**config.mk**
```make
export PLATFORM = ihp-sg13g2
export DESIGN_NAME = trace_capture_ctrl
export DESIGN_NICKNAME = d
export VERILOG_FILES = /design/src/rtl/trace_capture_ctrl.sv
export SDC_FILE = /design/constraint.sdc
export NUM_CORES = 1
export LEC_CHECK = 0
export ABC_AREA = 1
export BUFFER_PORTS_ARGS = -buffer_cell sg13g2_buf_1
export CAP_MARGIN = 20
export CORE_ASPECT_RATIO = 1.2
export CORE_MARGIN = 17
export CORE_UTILIZATION = 55
export DETAILED_ROUTE_END_ITERATION = 6
export GPL_ROUTABILITY_DRIVEN = 0
export PLACE_DENSITY_LB_ADDON = 0.1
export SYNTH_ARGS = -nofsm -noshare
export SYNTH_HDL_FRONTEND = slang
export SYNTH_SLANG_ARGS = --single-unit
export TNS_END_PERCENT = 10
```
**constraint.sdc**
```tcl
create_clock -name trace_clk -period 2.8 [get_ports trace_clk]
set_clock_uncertainty 0.1 [all_clocks]
set_input_delay 0.56 -clock trace_clk [delete_from_list [all_inputs] [get_ports trace_clk]]
set_output_delay 0.56 -clock trace_clk [all_outputs]
set_load 0.05 [all_outputs]
```
**src/rtl/trace_capture_ctrl.sv**
```systemverilog
// Capture sequencer for the trace sniffer.
// Arms on command and waits for a trigger: a match-rule hit or a rising edge
// on the M3 soft trigger. It then gates a programmable number of trace words
// into the capture FIFO, stretches a trigger pulse for the scope and reports
// status back to the register block. Everything runs in the trace clock domain.

module trace_capture_ctrl #(
   parameter int pMATCH_RULES = 8,
   parameter int pDATA_WIDTH  = 8,
   parameter int pCNT_WIDTH   = 16,
   parameter int pTRIG_WIDTH  = 4
) (
   input  logic                    trace_clk,
   input  logic                    resetn,
   input  logic                    I_arm,
   input  logic                    I_abort,
   input  logic                    I_clear,
   input  logic                    I_trig_src,
   input  logic [pMATCH_RULES-1:0] I_match_en,
   input  logic [pMATCH_RULES-1:0] I_match_hit,
   input  logic                    m3_trig,
   input  logic [pCNT_WIDTH-1:0]   I_capture_len,
   input  logic [pDATA_WIDTH-1:0]  I_word,
   input  logic                    I_word_valid,
   input  logic                    I_fifo_full,
   output logic                    O_fifo_wr,
   output logic [pDATA_WIDTH-1:0]  O_fifo_data,
   output logic                    O_trace_trig_out,
   output logic                    O_armed,
   output logic                    O_capturing,
   output logic                    O_done,
   output logic                    O_overflow,
   output logic [pCNT_WIDTH-1:0]   O_word_count
);

   // The pulse counter must hold the value pTRIG_WIDTH itself.
   localparam int PULSE_W = $clog2(pTRIG_WIDTH + 1);
   localparam logic [PULSE_W-1:0]    PULSE_LOAD = PULSE_W'(pTRIG_WIDTH);
   localparam logic [PULSE_W-1:0]    PULSE_ONE  = PULSE_W'(1);
   localparam logic [pCNT_WIDTH-1:0] CNT_MAX    = '1;
   localparam logic [pCNT_WIDTH-1:0] CNT_ONE    = pCNT_WIDTH'(1);

   typedef enum logic [1:0] {
      ST_IDLE,
      ST_ARMED,
      ST_CAPTURE,
      ST_DONE
   } state_t;

   state_t state;
   state_t next_state;

   logic                   m3_trig_q;
   logic [PULSE_W-1:0]     pulse_cnt;

   logic                   match_event;
   logic                   m3_event;
   logic                   trig_event;
   logic                   fire;
   logic                   capture_cycle;
   logic                   accept;
   logic                   drop;
   logic                   len_limited;
   logic                   last_word;
   logic                   clear_stats;
   logic [pCNT_WIDTH-1:0]  count_inc;

   // Trigger qualification and capture-datapath decisions for this cycle.
   // The trigger cycle itself is a capture cycle, so the word presented
   // alongside the trigger becomes the first word in the FIFO. When a limit
   // is programmed, the write that reaches it ends the capture, even if that
   // write happens in the trigger cycle.
   always_comb begin
      match_event   = |(I_match_hit & I_match_en);
      m3_event      = m3_trig & ~m3_trig_q;
      trig_event    = I_trig_src ? m3_event : match_event;
      fire          = (state == ST_ARMED) & ~I_abort & trig_event;
      capture_cycle = (state == ST_CAPTURE) | fire;
      accept        = capture_cycle & I_word_valid & ~I_fifo_full;
      drop          = capture_cycle & I_word_valid & I_fifo_full;
      count_inc     = O_word_count + CNT_ONE;
      len_limited   = (I_capture_len != '0);
      last_word     = accept & len_limited & (count_inc == I_capture_len);
      clear_stats   = I_arm & ((state == ST_IDLE) |
                               ((state == ST_DONE) & ~I_clear));
   end

   // Next-state logic. Abort beats a trigger in ARMED, and clear beats
   // arm in DONE. Arm requests in ARMED or CAPTURE are ignored.
   always_comb begin
      next_state = state;
      case (state)
         ST_IDLE: begin
            if (I_arm) begin
               next_state = ST_ARMED;
            end
         end
         ST_ARMED: begin
            if (I_abort) begin
               next_state = ST_IDLE;
            end else if (trig_event) begin
               next_state = last_word ? ST_DONE : ST_CAPTURE;
            end
         end
         ST_CAPTURE: begin
            if (I_abort || last_word) begin
               next_state = ST_DONE;
            end
         end
         ST_DONE: begin
            if (I_clear) begin
               next_state = ST_IDLE;
            end else if (I_arm) begin
               next_state = ST_ARMED;
            end
         end
         default: begin
            next_state = ST_IDLE;
         end
      endcase
   end

   // State register. The status outputs are registered decodes of the
   // next state, so they line up exactly with the state register.
   always_ff @(posedge trace_clk or negedge resetn) begin
      if (!resetn) begin
         state       <= ST_IDLE;
         O_armed     <= 1'b0;
         O_capturing <= 1'b0;
         O_done      <= 1'b0;
      end else begin
         state       <= next_state;
         O_armed     <= (next_state == ST_ARMED);
         O_capturing <= (next_state == ST_CAPTURE);
         O_done      <= (next_state == ST_DONE);
      end
   end

   // The M3 trigger level is sampled every cycle in every state, so a level
   // that is already high when arming never looks like a fresh edge.
   always_ff @(posedge trace_clk or negedge resetn) begin
      if (!resetn) begin
         m3_trig_q <= 1'b0;
      end else begin
         m3_trig_q <= m3_trig;
      end
   end

   // FIFO write port, word counter and sticky overflow. A full FIFO drops the
   // word without ending the capture. The counter saturates at all-ones so an
   // unlimited capture never wraps. Arming clears the statistics; clear keeps
   // them for readback.
   always_ff @(posedge trace_clk or negedge resetn) begin
      if (!resetn) begin
         O_fifo_wr    <= 1'b0;
         O_fifo_data  <= '0;
         O_word_count <= '0;
         O_overflow   <= 1'b0;
      end else begin
         O_fifo_wr <= accept;
         if (accept) begin
            O_fifo_data <= I_word;
         end
         if (clear_stats) begin
            O_word_count <= '0;
         end else if (accept && (O_word_count != CNT_MAX)) begin
            O_word_count <= count_inc;
         end
         if (clear_stats) begin
            O_overflow <= 1'b0;
         end else if (drop) begin
            O_overflow <= 1'b1;
         end
      end
   end

   // Stretched scope trigger. The pulse starts the cycle after the trigger
   // and lasts pTRIG_WIDTH cycles. A new trigger reloads the counter, and a
   // running pulse finishes even after the state has left CAPTURE.
   always_ff @(posedge trace_clk or negedge resetn) begin
      if (!resetn) begin
         pulse_cnt        <= '0;
         O_trace_trig_out <= 1'b0;
      end else if (fire) begin
         pulse_cnt        <= PULSE_LOAD;
         O_trace_trig_out <= 1'b1;
      end else if (pulse_cnt != '0) begin
         pulse_cnt        <= pulse_cnt - PULSE_ONE;
         O_trace_trig_out <= (pulse_cnt > PULSE_ONE);
      end else begin
         O_trace_trig_out <= 1'b0;
      end
   end

endmodule
```
### Word level (Yosys, flattened, before mapping)

Cells that the tools add are included.

| operators by class | value |
|---|---|
| $add $sub $neg | 2 |
| $mul | 0 |
| div/mod/pow operators | 0 |
| magnitude comparators | 1 |
| equality and inequality tests | 8 |
| shift-type cells | 0 |
| mux-type cells | 16 |
| bitwise gates (word level) | 17 |
| reduce and logical (&&, ||, !) cells | 9 |

Operator list:

| operator | number |
|---|---|
| 2-to-1 mux 16 bit | 2 |
| adder 16 x 1 -> 16 bit (second input constant) | 1 |
| equality test 16 bit | 1 |
| inequality test 16 bit (second input constant) | 1 |
| nonzero test 16 bit | 1 |
| AND 1 bit | 10 |
| 2-to-1 mux 2 bit | 5 |
| AND 8 bit | 1 |
| equality test 2 bit (second input constant) | 4 |
| one-hot mux 2 bit (4 select lines) | 1 |
| OR reduction 8 bit | 1 |
| 2-to-1 mux 1 bit | 6 |
| 2-to-1 mux 3 bit | 2 |
| nonzero test 2 bit | 3 |
| equality test 2 x 1 -> 1 bit (second input constant) | 2 |
| inverter 1 bit | 4 |
| > comparator 3 x 1 -> 1 bit (second input constant) | 1 |
| nonzero test 3 bit | 1 |
| subtractor 3 x 1 -> 3 bit (second input constant) | 1 |
| logical NOT 2 bit | 1 |
| bitwise OR 1 bit | 2 |
| logical AND 1 bit | 1 |
| logical OR 1 bit | 1 |

| storage, ports and cells | value |
|---|---|
| register bits | 36 |
| latch bits | 0 |
| bits in writable memories | 0 |
| memory bits (read-only) | 0 |
| output and inout port bits | 30 |
| word-level logic and storage cells | 64 |
| memories kept | 0 |

### Longest topological paths before layout

Gate-level depths: netlist of run 1.

| logic depth | value |
|---|---|
| depth in word-level cells | 14 |
| gate-level depth with buffers | 19 |

### Worst setup path after synthesis of run 1

OpenSTA, ideal clock, no wires.

| timing | value |
|---|---|
| path type | flip-flop to flip-flop |
| start | register O_word_count[0] |
| end | register O_done |
| data arrival time | 1.813 ns |
| data required time | 2.577 ns |
| slack | 0.763 ns |
| cell stages (with the launch flop) | 16 |
| cell sequence | dfrbpq_1 nand2_2 nor3_2 nand4_1 nor3_2 nand4_1 nor2_2 nand3_1 nand2_1 nand2b_1 nand2_1 nor2b_2 nand2_2 nand2_1 nand2_2 a21oi_1 |

| on the way | value |
|---|---|
| cells in the longest elaborated chain, start to end | 8 |
| elaborated cells between the ends (all ways) | 10 |
| classes of those cells | 1 x add/sub; 2 x eq/ne; 5 x mux; 1 x bitwise; 1 x reduce/logical |

RTL lines:

| what | line | text |
|---|---|---|
| from (decl) | 33 | `output logic [pCNT_WIDTH-1:0] O_word_count` |
| from (signal assigned) | 167 | `O_word_count <= count_inc;` |
| adder 16 x 1 -> 16 bit * | 81 | `count_inc = O_word_count + CNT_ONE;` |
| equality test 16 bit * | 83 | `last_word = accept & len_limited & (count_inc == I_capture_len);` |
| AND 1 bit * | 83 |  |
| 2-to-1 mux 1 bit | 102 | `next_state = last_word ? ST_DONE : ST_CAPTURE;` |
| 2-to-1 mux 2 bit | 101 | `end else if (trig_event) begin` |
| 2-to-1 mux 2 bit | 99 | `if (I_abort) begin` |
| one-hot mux 2 bit (4 select lines) * | 92 | `case (state)` |
| equality test 2 bit * | 135 | `O_done <= (next_state == ST_DONE);` |
| to (signal assigned) | 135 |  |
| to (decl) | 31 | `output logic O_done,` |

Every way passes the cells marked *; elsewhere a longest branch is shown, timed or not.
A chain may end at the register's enable or synchronous reset.

### Worst setup path after layout of run 1

| timing | value |
|---|---|
| start | register O_word_count[0] |
| end | register O_word_count[1] |

| on the way | value |
|---|---|
| cells in the longest elaborated chain, start to end | 3 |
| elaborated cells between the ends (all ways) | 6 |
| classes of those cells | 1 x add/sub; 1 x eq/ne; 2 x mux; 2 x reduce/logical |

RTL lines:

| what | line | text |
|---|---|---|
| adder 16 x 1 -> 16 bit or inequality test 16 bit (tied branches) | 81, 166 |  |
| 2-to-1 mux 16 bit or logical AND 1 bit (tied branches) | 166 | `end else if (accept && (O_word_count != CNT_MAX)) begin` |
| 2-to-1 mux 16 bit or nonzero test 2 bit (tied branches) | n/a |  |

Parallel ways exist; a longest one is shown, timed or not. The select of a mux whose other input is x is not followed.

==> key figures, run 1 <==
Detailed routing
  – Post-route ant nets: 0
  – Pre-antenna DRT Iters: 4
  – Number of vias per cell: 5.158
  – Drt first-iter violations: 131
  – Vias: 1733
  – Wire length per cell: ~21 µm
  – DRC violations left: 0
  – WL final: 7131 µm

Synth
  – Area contributors post-synth: dfrbpq_1 (49%), nand2_1 (12%), o21ai_1 (4.8%)
  – Top-area cell type share of the netlist area: 48.82%
  – Most common flop cell mapped by yosys: dfrbpq_1
  – Post-synthesis cell area: roughly 0.0036 mm²
  – Sequential share of the synthesized area: 48.82%
  – FF+latch count, synth: 36
  – Synth area leader: dfrbpq_1
  – Post-synth top cells: nand2_1 (60), dfrbpq_1 (36), inv_1 (28)
  – Synth Net Count: between 200 and 300
  – Yosys warning count: 1
  – Cells after synthesis: 241
  – Synth cell types: 26
  – Avg Inst Size Synth: about 15 µm²
  – Most common cell in the netlist: nand2_1

Floorplanning
  – Die area: between 0.01 and 0.015 mm²
  – Row count: 22
  – CORE AREA: approximately 0.0061 mm²
  – Die H: approximately 120 µm
  – Initial core utilization: about three fifths
  – I/O pin count: 79
  – Die X: 108.0 µm
  – # Taps: 0

Run status
  – Status: finished clean

Timing
  – Max-fanout violation count: 0
  – Final setup violating endpoints: 0
  – Setup TNS: 0 ns
  – Least-Margin Pin Slew: roughly 0.28 ns
  – Final Max Slew Viols: 0
  – Slew headroom: 88.67%
  – Post-route worst setup slack: approximately 0.46 ns
  – RSZ-0062 raised after global routing: no
  – Min cycle time layout: 2.336 ns
  – Period utilisation layout: 83.43%
  – Fmax: 428.1 MHz
  – Hold Violations, Final: 0

Clocking
  – Post-cts resize count: 0
  – H-tree depth: 3
  – Root Driver: buf_4
  – Clock Tree Buf Depth: 2
  – Hold-fix buffers, CTS: 0
  – Num CTS Buffers: 9
  – Skew-Pair Late Insertion Delay: 0.22 ns
  – Setup Buffers After CTS: 0
  – CTS sink cnt: 36
  – CTS tree: done
  – Worst-path clk slew: 0.04 ns

Power
  – Pleak: 129.3 nW
  – Pwr Total: 1.599 mW
  – VDD IR-drop max: 8332 µV
  – Pwr Density: 366.9 mW/mm²

Setup path
  – CP required: 2.79 ns
  – Crit path max-delay cell type: dfrbpq_1
  – CP Capture Type: register
  – Worst-path maximum fanout: 8
  – CP Data Arrival Time: 2.33 ns
  – Startpoint types: register
  – Crit path kind: register to register
  – Crit path buf inv count: 2
  – Sequence of cells on the critical path: nand2_2 > nor3_2 > nand4_1 > nor3_2 > nand4_1 > nor3_1 > nand3_1 > nand2_1 > inv_2 > nor2_2 > buf_1 > nand2_1 > o21ai_1
  – Reg2Reg Setup Slack: 0.46 ns
  – Max incr delay on CP: 0.27 ns
  – CP top delay family: simple AND/OR/NAND/NOR gates

GRT
  – Initial antenna violation count: 0
  – First-pass GRT wire length: 11490 µm
  – Pin count of the biggest net entering global routing: 9
  – Gr usage total: under 10%
  – Vias in the first global route: 1828
  – Global route total overflow: 0

Finish
  – Flip-flop and latch area: 0.001764 mm²
  – Fill count: 295
  – Nets: 383
  – Finished Layout Cells: 336
  – Fraction of layout cells with a size suffix above 1: 6.548%
  – Ant diodes: 0
  – Footprint of the multi-input gates: approximately 0.0017 mm²
  – Synthesis-to-finish area growth: 20.64%

Place
  – Placed Instances: 323
  – Number of port buffers: 78
  – Place WS: 0.5082 ns
  – Dpl hpwl: 6074 µm

Flow run
  – Max-Cap Viols: 0

Hold path
  – Worst min path class: register to register
==> cell usage in the layout (no fill, tap or decap) <==
cell type / instances
nor2b_1: 2
o21ai_1: 19
xnor2_1: 11
nand2b_2: 1
nor2_2: 2
nand3_1: 10
nor2_1: 13
nand3b_1: 4
nor3_1: 7
inv_2: 1
a21oi_1: 9
nor3_2: 2
nor2b_2: 1
and2_1: 1
nor4_1: 3
inv_1: 32
nand4_1: 3
buf_4: 9
xor2_1: 6
nand2_2: 6
nand2_1: 60
nand2b_1: 3
mux2_1: 8
or2_1: 2
buf_1: 85
dfrbpq_1: 36
==> final timing paths <==
check | startpoint | to | depth (start not counted)
worst max register to register | O_word_count[0]$_DFFE_PN0P_ | O_word_count[1]$_DFFE_PN0P_ | 13
max in group asynchronous | resetn | O_overflow$_DFFE_PN0P_ | 2
worst min-delay path | pulse_cnt[0]$_DFFE_PN0P_ | pulse_cnt[0]$_DFFE_PN0P_ | 1
min in group asynchronous | resetn | O_capturing$_DFF_PN0_ | 1
worst max-delay path | O_word_count[0]$_DFFE_PN0P_ | O_word_count[1]$_DFFE_PN0P_ | 13
worst min register to register | pulse_cnt[0]$_DFFE_PN0P_ | pulse_cnt[0]$_DFFE_PN0P_ | 1
==> report_power, final <==
| group | internal [mW] | switching (mW) |
|---|---|---|
| clock | 0.122 | 0.116 |
| combinational | 0.129 | 0.315 |
| sequential | 0.871 | 0.0446 |
==> cell type report <==
class                   count  share of cell area, %
clock buffers               9                  2.998
multi-input cells         173                  38.22
inverters                  29                  3.664
clock inverters             4                 0.4996
flip-flops and latches     36                  40.47
repair buffers             85                  14.15
==> registers in the layout (all words and copies together), names as in the netlist <==
signal            cells
O_armed               1
O_capturing           1
O_done                1
O_fifo_data           8
O_fifo_wr             1
O_overflow            1
O_trace_trig_out      1
O_word_count         16
m3_trig_q             1
pulse_cnt             3
state                 2
==> metal layers <==
metal / vias up / part of all wire, % / GRT usage (%) / routed length, µm
Metal1: 996 / - / - / -
Metal2: 712 / 57 / 21.48 / 4047
Metal3: 25 / 41 / 11.22 / 2941
Metal4: 0 / 2.0 / 0 / 142
Metal5: - / 0 / 0 / 0
==> logic make-up after synthesis <==
logic type             count (synthesis)  share of synthesized area (%)
buffers and inverters                 32                          5.073
flip-flops                            36                          48.82
multiplexers                           8                          4.018
AND/OR/NAND/NOR                      120                          28.23
AO/OA/AOI/OAI                         28                          7.032
XOR/XNOR                              17                          6.831
==> stage by stage <==
| step | instance area [µm²] | hold WS (ns) | utilization, % |
|---|---|---|---|
| 6_report | 4358 | 0.1743 | 71.36 |
| 5_1_grt | 4358 | 0.1983 | 71.36 |
| 4_1_cts | 4358 | 0.1719 | 71.36 |
| 3_5_place_dp | 4206 | 0.1610 | 68.87 |
| 3_3_place_gp | 4206 | 0.1570 | 68.87 |
| 2_1_floorplan | 3612 | 0.1448 | - |
==> worst register-to-register path: stages, from the launching register on <==
cell and delay [ns]:
dfrbpq_1 0.27, nand2_2 0.10, nor3_2 0.12, nand4_1 0.22, nor3_2 0.18, nand4_1 0.25
nor3_1 0.13, nand3_1 0.14, nand2_1 0.18, inv_2 0.11, nor2_2 0.10, buf_1 0.18
nand2_1 0.08, o21ai_1 0.04
Note: power is estimated with default switching activity, not from simulation.
==> run 2, diff against run 1 <==
--- a/config.mk
+++ b/config.mk
@@ -5,12 +5,12 @@
 export SDC_FILE = /design/constraint.sdc
 export NUM_CORES = 1
 export LEC_CHECK = 0
-export ABC_AREA = 1
+export ABC_AREA = 0
 export BUFFER_PORTS_ARGS = -buffer_cell sg13g2_buf_1
 export CAP_MARGIN = 20
 export CORE_ASPECT_RATIO = 1.2
 export CORE_MARGIN = 17
-export CORE_UTILIZATION = 55
+export CORE_UTILIZATION = 47
 export DETAILED_ROUTE_END_ITERATION = 6
 export GPL_ROUTABILITY_DRIVEN = 0
 export PLACE_DENSITY_LB_ADDON = 0.1
==> constraint.sdc (replaced) <==
create_clock -name trace_clk -period 2.05 [get_ports trace_clk]
set_clock_uncertainty 0.1 [all_clocks]
set_input_delay 0.41 -clock trace_clk [delete_from_list [all_inputs] [get_ports trace_clk]]
set_output_delay 0.41 -clock trace_clk [all_outputs]
set_load 0.05 [all_outputs]
==> run 2 against run 1 <==
Net effect:
- utilization shrank 13 points
- largest cell class is now multi-input gates
- worst setup slack got worse by 0.24 ns
- register-to-register slack got worse by 0.24 ns
- die area up 21%
- wire length grew 23%
- critical path depth shrank 4
- worst hold slack gained 0.011 ns
- combinational power is 46% higher
- synthesized cell count rose by 5.8%
- fmax increased by 28%
- sequential share of layout area shrank 3.6 points
- non-clock buffer count is 13 higher
==> key figures, run 2 <==
Run status
  – Status: finished clean

Synth
  – Cells after synthesis: 255 (+5.8%)
  – Sequential share of the synthesized area: 43.67% (-5.2 points)
  – Synth Net Count: 304 (+4.8%)
  – Area contributors post-synth: dfrbpq_1 (44%), o21ai_1 (7.0%), mux2_1 (5.8%)
  – Synth area leader: dfrbpq_1
  – Most common flop cell mapped by yosys: dfrbpq_1
  – Avg Inst Size Synth: 15.84 µm² (+5.7%)
  – Top-area cell type share of the netlist area: 43.67% (-5.2 points)
  – Post-synthesis cell area: 0.004039 mm² (+12%)
  – Post-synth top cells: dfrbpq_1 (36), o21ai_1 (31), nor2_1 (28)
  – Most common cell in the netlist: dfrbpq_1
  – Synth cell types: 28 (+7.7%)
  – FF+latch count, synth: 36 (unchanged)
  – Yosys warning count: 1 (unchanged)

Timing
  – Slew headroom: 83.45% (-5.2 points)
  – Fmax: 548.5 MHz (+28%)
  – Final setup violating endpoints: 0 (unchanged)
  – Worst hold slack: 0.1853 ns (+0.01094 ns)
  – Min cycle time layout: 1.823 ns (-0.5127 ns)
  – Least-Margin Pin Slew: 0.4150 ns (+0.1308 ns)
  – Hold Violations, Final: 0 (unchanged)
  – Max-fanout violation count: 0 (unchanged)
  – Setup TNS: 0 ns (unchanged)
  – Period utilisation layout: 88.94% (+5.5 points)
  – Final Max Slew Viols: 0 (unchanged)
  – RSZ-0062 raised after global routing: no

Clocking
  – Setup Buffers After CTS: 0 (unchanged)
  – CTS tree: done
  – Hold-fix buffers, CTS: 0 (unchanged)
  – Worst-path clk slew: 0.04 ns (about the same)
  – Clock Tree Buf Depth: 2 (unchanged)
  – Root Driver: buf_4
  – Num CTS Buffers: 9 (unchanged)
  – H-tree depth: 3 (unchanged)
  – Skew-Pair Late Insertion Delay: 0.22 ns (about the same)
  – CTS sink cnt: 36 (unchanged)
  – Post-cts resize count: 0 (unchanged)

Setup path
  – Reg-to-Reg End: O_word_count[6]$_DFFE_PN0P_
  – R2r startpoint: O_word_count[2]$_DFFE_PN0P_
  – CP Capture Type: register
  – CP required: 2.04 ns (-0.75 ns)
  – Cells on worst reg2reg path: 9 (-4)
  – Worst-path maximum fanout: 8 (unchanged)
  – Worst Setup SP: O_word_count[2]$_DFFE_PN0P_
  – Startpoint types: register
  – Crit path kind: register to register
  – CP Data Arrival Time: 1.82 ns (-0.51 ns)
  – Reg2Reg Setup Slack: 0.23 ns (-0.24 ns)

GRT
  – Initial antenna violation count: 0 (unchanged)
  – Global route total overflow: 0 (unchanged)
  – Gr usage total: 7.997% (+0.037 points)
  – Vias in the first global route: 2301 (+26%)
  – First-pass GRT wire length: 14200 µm (+24%)
  – Pin count of the biggest net entering global routing: 9 (unchanged)

Finish
  – Biggest register: O_word_count
  – Ant diodes: 0 (unchanged)
  – Leading cell type in the layout, fill and taps excluded: buf_1
  – Largest register FFs: 16 (unchanged)
  – Largest registers: O_word_count (16), O_fifo_data (8), pulse_cnt (3)
  – Fraction of layout cells with a size suffix above 1: 3.621% (-2.9 points)
  – Nets: 406 (+6.0%)
  – Commonest cells after routing, fill and taps aside: buf_1 (97), dfrbpq_1 (36), o21ai_1 (31)
  – Finished Layout Cells: 359 (+6.8%)
  – Synthesis-to-finish area growth: 18.46%

Detailed routing
  – DRC violations left: 0 (unchanged)
  – WL final: 8795 µm (+23%)
  – Pre-antenna DRT Iters: 4 (unchanged)
  – Post-route ant nets: 0 (unchanged)
  – Number of vias per cell: 5.930 (+15%)
  – Vias: 2129 (+23%)
  – Wire length per cell: 24.50 µm (+15%)
  – Drt first-iter violations: 152 (+16%)

Floorplanning
  – # Taps: 0 (unchanged)
  – CORE AREA: 0.008256 mm² (+35%)
  – Die area: 0.01608 mm² (+21%)
  – Row count: 26 (+18%)
  – I/O pin count: 79 (unchanged)
  – Initial core utilization: 48.92% (-10 points)
  – Die H: 135.6 µm (+10%)
  – Die X: 118.6 µm (+9.9%)

Hold path
  – Hold Path Origin: O_overflow$_DFFE_PN0P_
  – Worst min path class: register to register
  – Hold EP: O_overflow$_DFFE_PN0P_
  – Hold path depth: 2 (+1)

Flow run
  – Max-Cap Viols: 0 (unchanged)

Power
  – VDD IR-drop max: 3029 µV (-64%)
  – Power share of the clock group: 14.6% (-0.3 points)
  – Switching part of the total power: 29.95% (+0.16 points)
  – Pleak: 231.4 nW (+79%)
  – Pwr Density: 467.5 mW/mm² (+27%)
  – Reg power frac: 56.4% (-0.9 points)
  – Sw power: 0.6701 mW (+41%)
  – Cell Int Power: 1.567 mW (+40%)
  – Comb power frac: 28.9% (+1.1 points)

Place
  – Placed Instances: 346 (+7.1%)
  – Dpl hpwl: 7240 µm (+19%)
  – Number of port buffers: 78 (unchanged)
run 2: power by group through the flow:
stage | combinational (mW) | clock (mW) | sequential (mW)
after detailed placement | 0.655 | 0 | 1.28
after floorplan | 0.286 | 0 | 1.48
after CTS | 0.656 | 0.341 | 1.26
after global placement | 0.650 | 0 | 1.27
final | 0.648 | 0.327 | 1.26
after global routing | 0.710 | 0.370 | 1.28
run 2: worst max-delay path by stage:
stage | endpoint | slack [ns]
2_1_floorplan | O_capturing$_DFF_PN0_ | 0.20
3_3_place_gp | O_word_count[9]$_DFFE_PN0P_ | 0.25
3_5_place_dp | O_word_count[10]$_DFFE_PN0P_ | 0.24
4_1_cts | state[0]$_DFF_PN0_ | 0.25
5_1_grt | O_done$_DFF_PN0_ | 0.06
6_report | O_word_count[6]$_DFFE_PN0P_ | 0.23
run 2: layer usage:
metal | wire, µm | global-route usage, %
Metal5 | 0 | 0
Metal4 | 177 | 0.1510
Metal3 | 3993 | 12.60
Metal2 | 4624 | 20.27
run 2: final cells by class:
| type | count | area (µm²) |
|---|---|---|
| clock inverters | 4 | 21.77 |
| repair buffers | 98 | 713.1 |
| multi-input cells | 197 | 2074 |
| clock buffers | 9 | 130.6 |
| inverters | 15 | 81.65 |
| fillers | 483 | 3471 |
| flip-flops and latches | 36 | 1764 |
run 2: kinds of logic after synthesis:
logic type,share of synthesized area (%)
buf+inv,4.987
simple gates,25.38
compound gates,14.01
xor+xnor,6.110
mux,5.840
flops,43.67
run 2: stage by stage:
step	setup WS, ns	area (µm²)	utilization, %	power, mW
CTS	0.2534	4785	57.96	2.261
detailed placement	0.2368	4632	56.11	1.930
global route	0.05536	4785	57.96	2.359
finish	0.2267	4785	57.96	2.237
floorplan	0.1996	4039	-	1.768
global placement	0.2492	4632	56.11	1.922
run 2: critical path, stage by stage, from the launching register on:
cell and delay [ns]:
dfrbpq_1 0.27, nand4_1 0.22, buf_1 0.16, nor4_2 0.23, and2_1 0.15, nor3_1 0.06
nor2_2 0.20, buf_2 0.18, o21ai_1 0.08, o21ai_1 0.04
==> run 3, diff against run 2 <==
--- a/config.mk
+++ b/config.mk
@@ -5,12 +5,12 @@
 export SDC_FILE = /design/constraint.sdc
 export NUM_CORES = 1
 export LEC_CHECK = 0
-export ABC_AREA = 0
+export ABC_AREA = 1
 export BUFFER_PORTS_ARGS = -buffer_cell sg13g2_buf_1
 export CAP_MARGIN = 20
 export CORE_ASPECT_RATIO = 1.2
 export CORE_MARGIN = 17
-export CORE_UTILIZATION = 47
+export CORE_UTILIZATION = 46
 export DETAILED_ROUTE_END_ITERATION = 6
 export GPL_ROUTABILITY_DRIVEN = 0
 export PLACE_DENSITY_LB_ADDON = 0.1
==> run 3 against run 2 <==
Net effect:
- power decreased by 0.61%
- critical endpoint is now O_armed$_DFF_PN0_
- final cell count decreased by 2.8%
- clock power about the same
- clock-buffer cell count unchanged
- global-route usage decreased by 0.54 points
- combinational power increased by 0.9%
- worst hold slack got worse by 0.020 ns
- largest cell class is now flip-flops and latches
- cell area decreased by 6.3%
- first-iteration DRC count decreased by 26%
==> key figures, run 3 (same netlist as run 1, synthesis figures left out) <==
Detailed routing
  – Wire length per cell: 22.05 µm (-10%)
  – Vias: 1838 (-14%)
  – Post-route ant nets: 0 (unchanged)
  – DRC violations left: 0 (unchanged)
  – Drt first-iter violations: 112 (-26%)
  – Pre-antenna DRT Iters: 4 (unchanged)
  – Number of vias per cell: 5.266 (-11%)
  – WL final: 7694 µm (-13%)

Setup path
  – Max incr delay on CP: 0.20 ns (-0.07 ns)
  – Sequence of cells on the critical path: inv_1 > nor3_2 > buf_1 > nand2_1 > xnor2_1 > xnor2_1 > nand2_1 > nor3_1 > nand2_1 > nor2_1 > nand3_1 > nor3_2 > nand2_2 > nand2_1 > nand2_2 > a21oi_1
  – Reg2Reg Setup Slack: 0.19 ns (-0.04 ns)
  – CP Capture Type: register
  – Most frequent cell on the critical path: nand2_1
  – Worst-path maximum fanout: 3 (-5)
  – Crit path max-delay cell type: dfrbpq_1
  – Startpoint types: register
  – CP Data Arrival Time: 1.86 ns (+0.04 ns)
  – CP required: 2.05 ns (about the same)
  – Cells on worst reg2reg path: 16 (+7)
  – Worst Setup SP: O_word_count[3]$_DFFE_PN0P_
  – Crit path kind: register to register
  – R2r startpoint: O_word_count[3]$_DFFE_PN0P_

Finish
  – Largest register FFs: 16 (unchanged)
  – Leading cell type in the layout, fill and taps excluded: buf_1
  – Fill count: 443 (-8.3%)
  – Flip-flop and latch area: 0.001764 mm² (unchanged)
  – Footprint of the multi-input gates: 0.001673 mm² (-19%)
  – Largest registers: O_word_count (16), O_fifo_data (8), pulse_cnt (3)
  – Nets: 396 (-2.5%)
  – Fraction of layout cells with a size suffix above 1: 8.309% (+4.7 points)
  – Commonest cells after routing, fill and taps aside: buf_1 (92), nand2_1 (60), dfrbpq_1 (36)
  – Ant diodes: 0 (unchanged)
  – Synthesis-to-finish area growth: 24.16%
  – Biggest register: O_word_count

Power
  – Pleak: 208.9 nW (-9.8%)
  – VDD IR-drop max: 5482 µV (+81%)
  – Pwr Total: 2.223 mW (-0.61%)
  – Pwr Density: 495.7 mW/mm² (+6.0%)

Clocking
  – Setup Buffers After CTS: 0 (unchanged)
  – H-tree depth: 3 (unchanged)
  – Clock Tree Buf Depth: 2 (unchanged)
  – CTS tree: done
  – Root Driver: buf_4
  – Hold-fix buffers, CTS: 0 (unchanged)
  – CTS sink cnt: 36 (unchanged)
  – Num CTS Buffers: 9 (unchanged)
  – Skew-Pair Late Insertion Delay: 0.22 ns (about the same)
  – Worst-path clk slew: 0.04 ns (about the same)

Timing
  – Min cycle time layout: 1.860 ns (+0.03646 ns)
  – Final setup violating endpoints: 0 (unchanged)
  – Final Max Slew Viols: 0 (unchanged)
  – Fmax: 537.7 MHz (-2.0%)
  – RSZ-0062 raised after global routing: yes
  – Period utilisation layout: 90.72% (+1.8 points)
  – Least-Margin Pin Slew: 0.2547 ns (-0.1603 ns)
  – Worst hold slack: 0.1656 ns (-0.01965 ns)
  – Slew headroom: 89.84% (+6.4 points)
  – Hold Violations, Final: 0 (unchanged)
  – Post-route worst setup slack: 0.1902 ns (-0.03646 ns)
  – Max-fanout violation count: 0 (unchanged)

Flow run
  – Max-Cap Viols: 0 (unchanged)

Place
  – Place WS: 0.02574 ns (-0.2110 ns)
  – Number of port buffers: 78 (unchanged)
  – Dpl hpwl: 6433 µm (-11%)

Run status
  – Status: finished clean

Hold path
  – Hold Path Origin: pulse_cnt[0]$_DFFE_PN0P_
  – Hold path depth: 1 (-1)
  – Worst min path class: register to register

GRT
  – Initial antenna violation count: 0 (unchanged)
  – Gr usage total: 7.453% (-0.54 points)
  – Global route total overflow: 0 (unchanged)
  – First-pass GRT wire length: 12250 µm (-14%)
  – Vias in the first global route: 1905 (-17%)
  – Pin count of the biggest net entering global routing: 9 (unchanged)

Floorplanning
  – I/O pin count: 79 (unchanged)
  – CORE AREA: 0.007575 mm² (-8.2%)
  – Die area: 0.01506 mm² (-6.3%)
  – Row count: 25 (-3.8%)
  – Initial core utilization: 47.69% (-1.2 points)
  – Die X: 114.9 µm (-3.1%)
  – # Taps: 0 (unchanged)
  – Die H: 131.1 µm (-3.3%)
## run 3: changes by cell type in the layout (fill, tap and decap cells not counted), sizes merged, moves of 5 or more
cell    before  now
mux2        13    8
a221oi       5    0
a22oi        6    0
nand2       16   66
nor2        29   15
nand2b      11    4
inv         19   33
and3         5    0
o21ai       31   19
nor4         9    3
## run 3: area by class of cell
type	instances	area share, %
Clock inverter	4	0.4854
Sequential cell	36	39.32
Clock buffer	9	2.913
Multi-Input combinational cell	173	37.30
Inverter	29	3.560
Timing Repair Buffer	98	16.42
## run 3: path summary, 6_finish.rpt
path | end
min in group asynchronous | m3_trig_q$_DFF_PN0_
max | O_armed$_DFF_PN0_
max in group asynchronous | O_word_count[11]$_DFFE_PN0P_
max reg2reg | O_armed$_DFF_PN0_
min | pulse_cnt[0]$_DFFE_PN0P_
min reg2reg | pulse_cnt[0]$_DFFE_PN0P_
## run 3: routing by layer
layer | up-vias | wire length, µm | GRT usage (%)
Metal1 | 1019 | - | -
Metal2 | 785 | 4398 | 20.09
Metal3 | 34 | 3147 | 10.57
Metal4 | 0 | 149 | 0
Metal5 | - | 0 | 0
## run 3: metrics by stage
| step | area, µm² | utilization (%) | cells | setup TNS, ns |
|---|---|---|---|---|
| floorplan | 3612 | - | 241 | 0 |
| global placement | 4320 | 57.03 | 336 | 0 |
| detailed placement | 4320 | 57.03 | 336 | 0 |
| CTS | 4473 | 59.04 | 349 | 0 |
| global route | 4485 | 59.21 | 349 | -0.01702 |
| finish | 4485 | 59.21 | 349 | 0 |
## run 3: worst max-delay path, delay by kind of cell (launching register included)
family | cells | cell delay (ns)
and+or+nand+nor | 11 | 0.92
buffers and inverters | 2 | 0.18
AOI/OAI and AO/OA | 1 | 0.08
xor gates and xnor gates | 2 | 0.27
DFF | 1 | 0.20
## run 3: power breakdown
part,switching [mW],internal (mW)
registers,0.0518,1.19
clock network,0.161,0.167
logic,0.450,0.203
total,0.663,1.56
## run 3: what timing repair did
item | in CTS | in global routing
hold endpoints to repair | 0 | 0
resized for setup | 0 | 4
endpoints found under the setup margin | 0 | 8
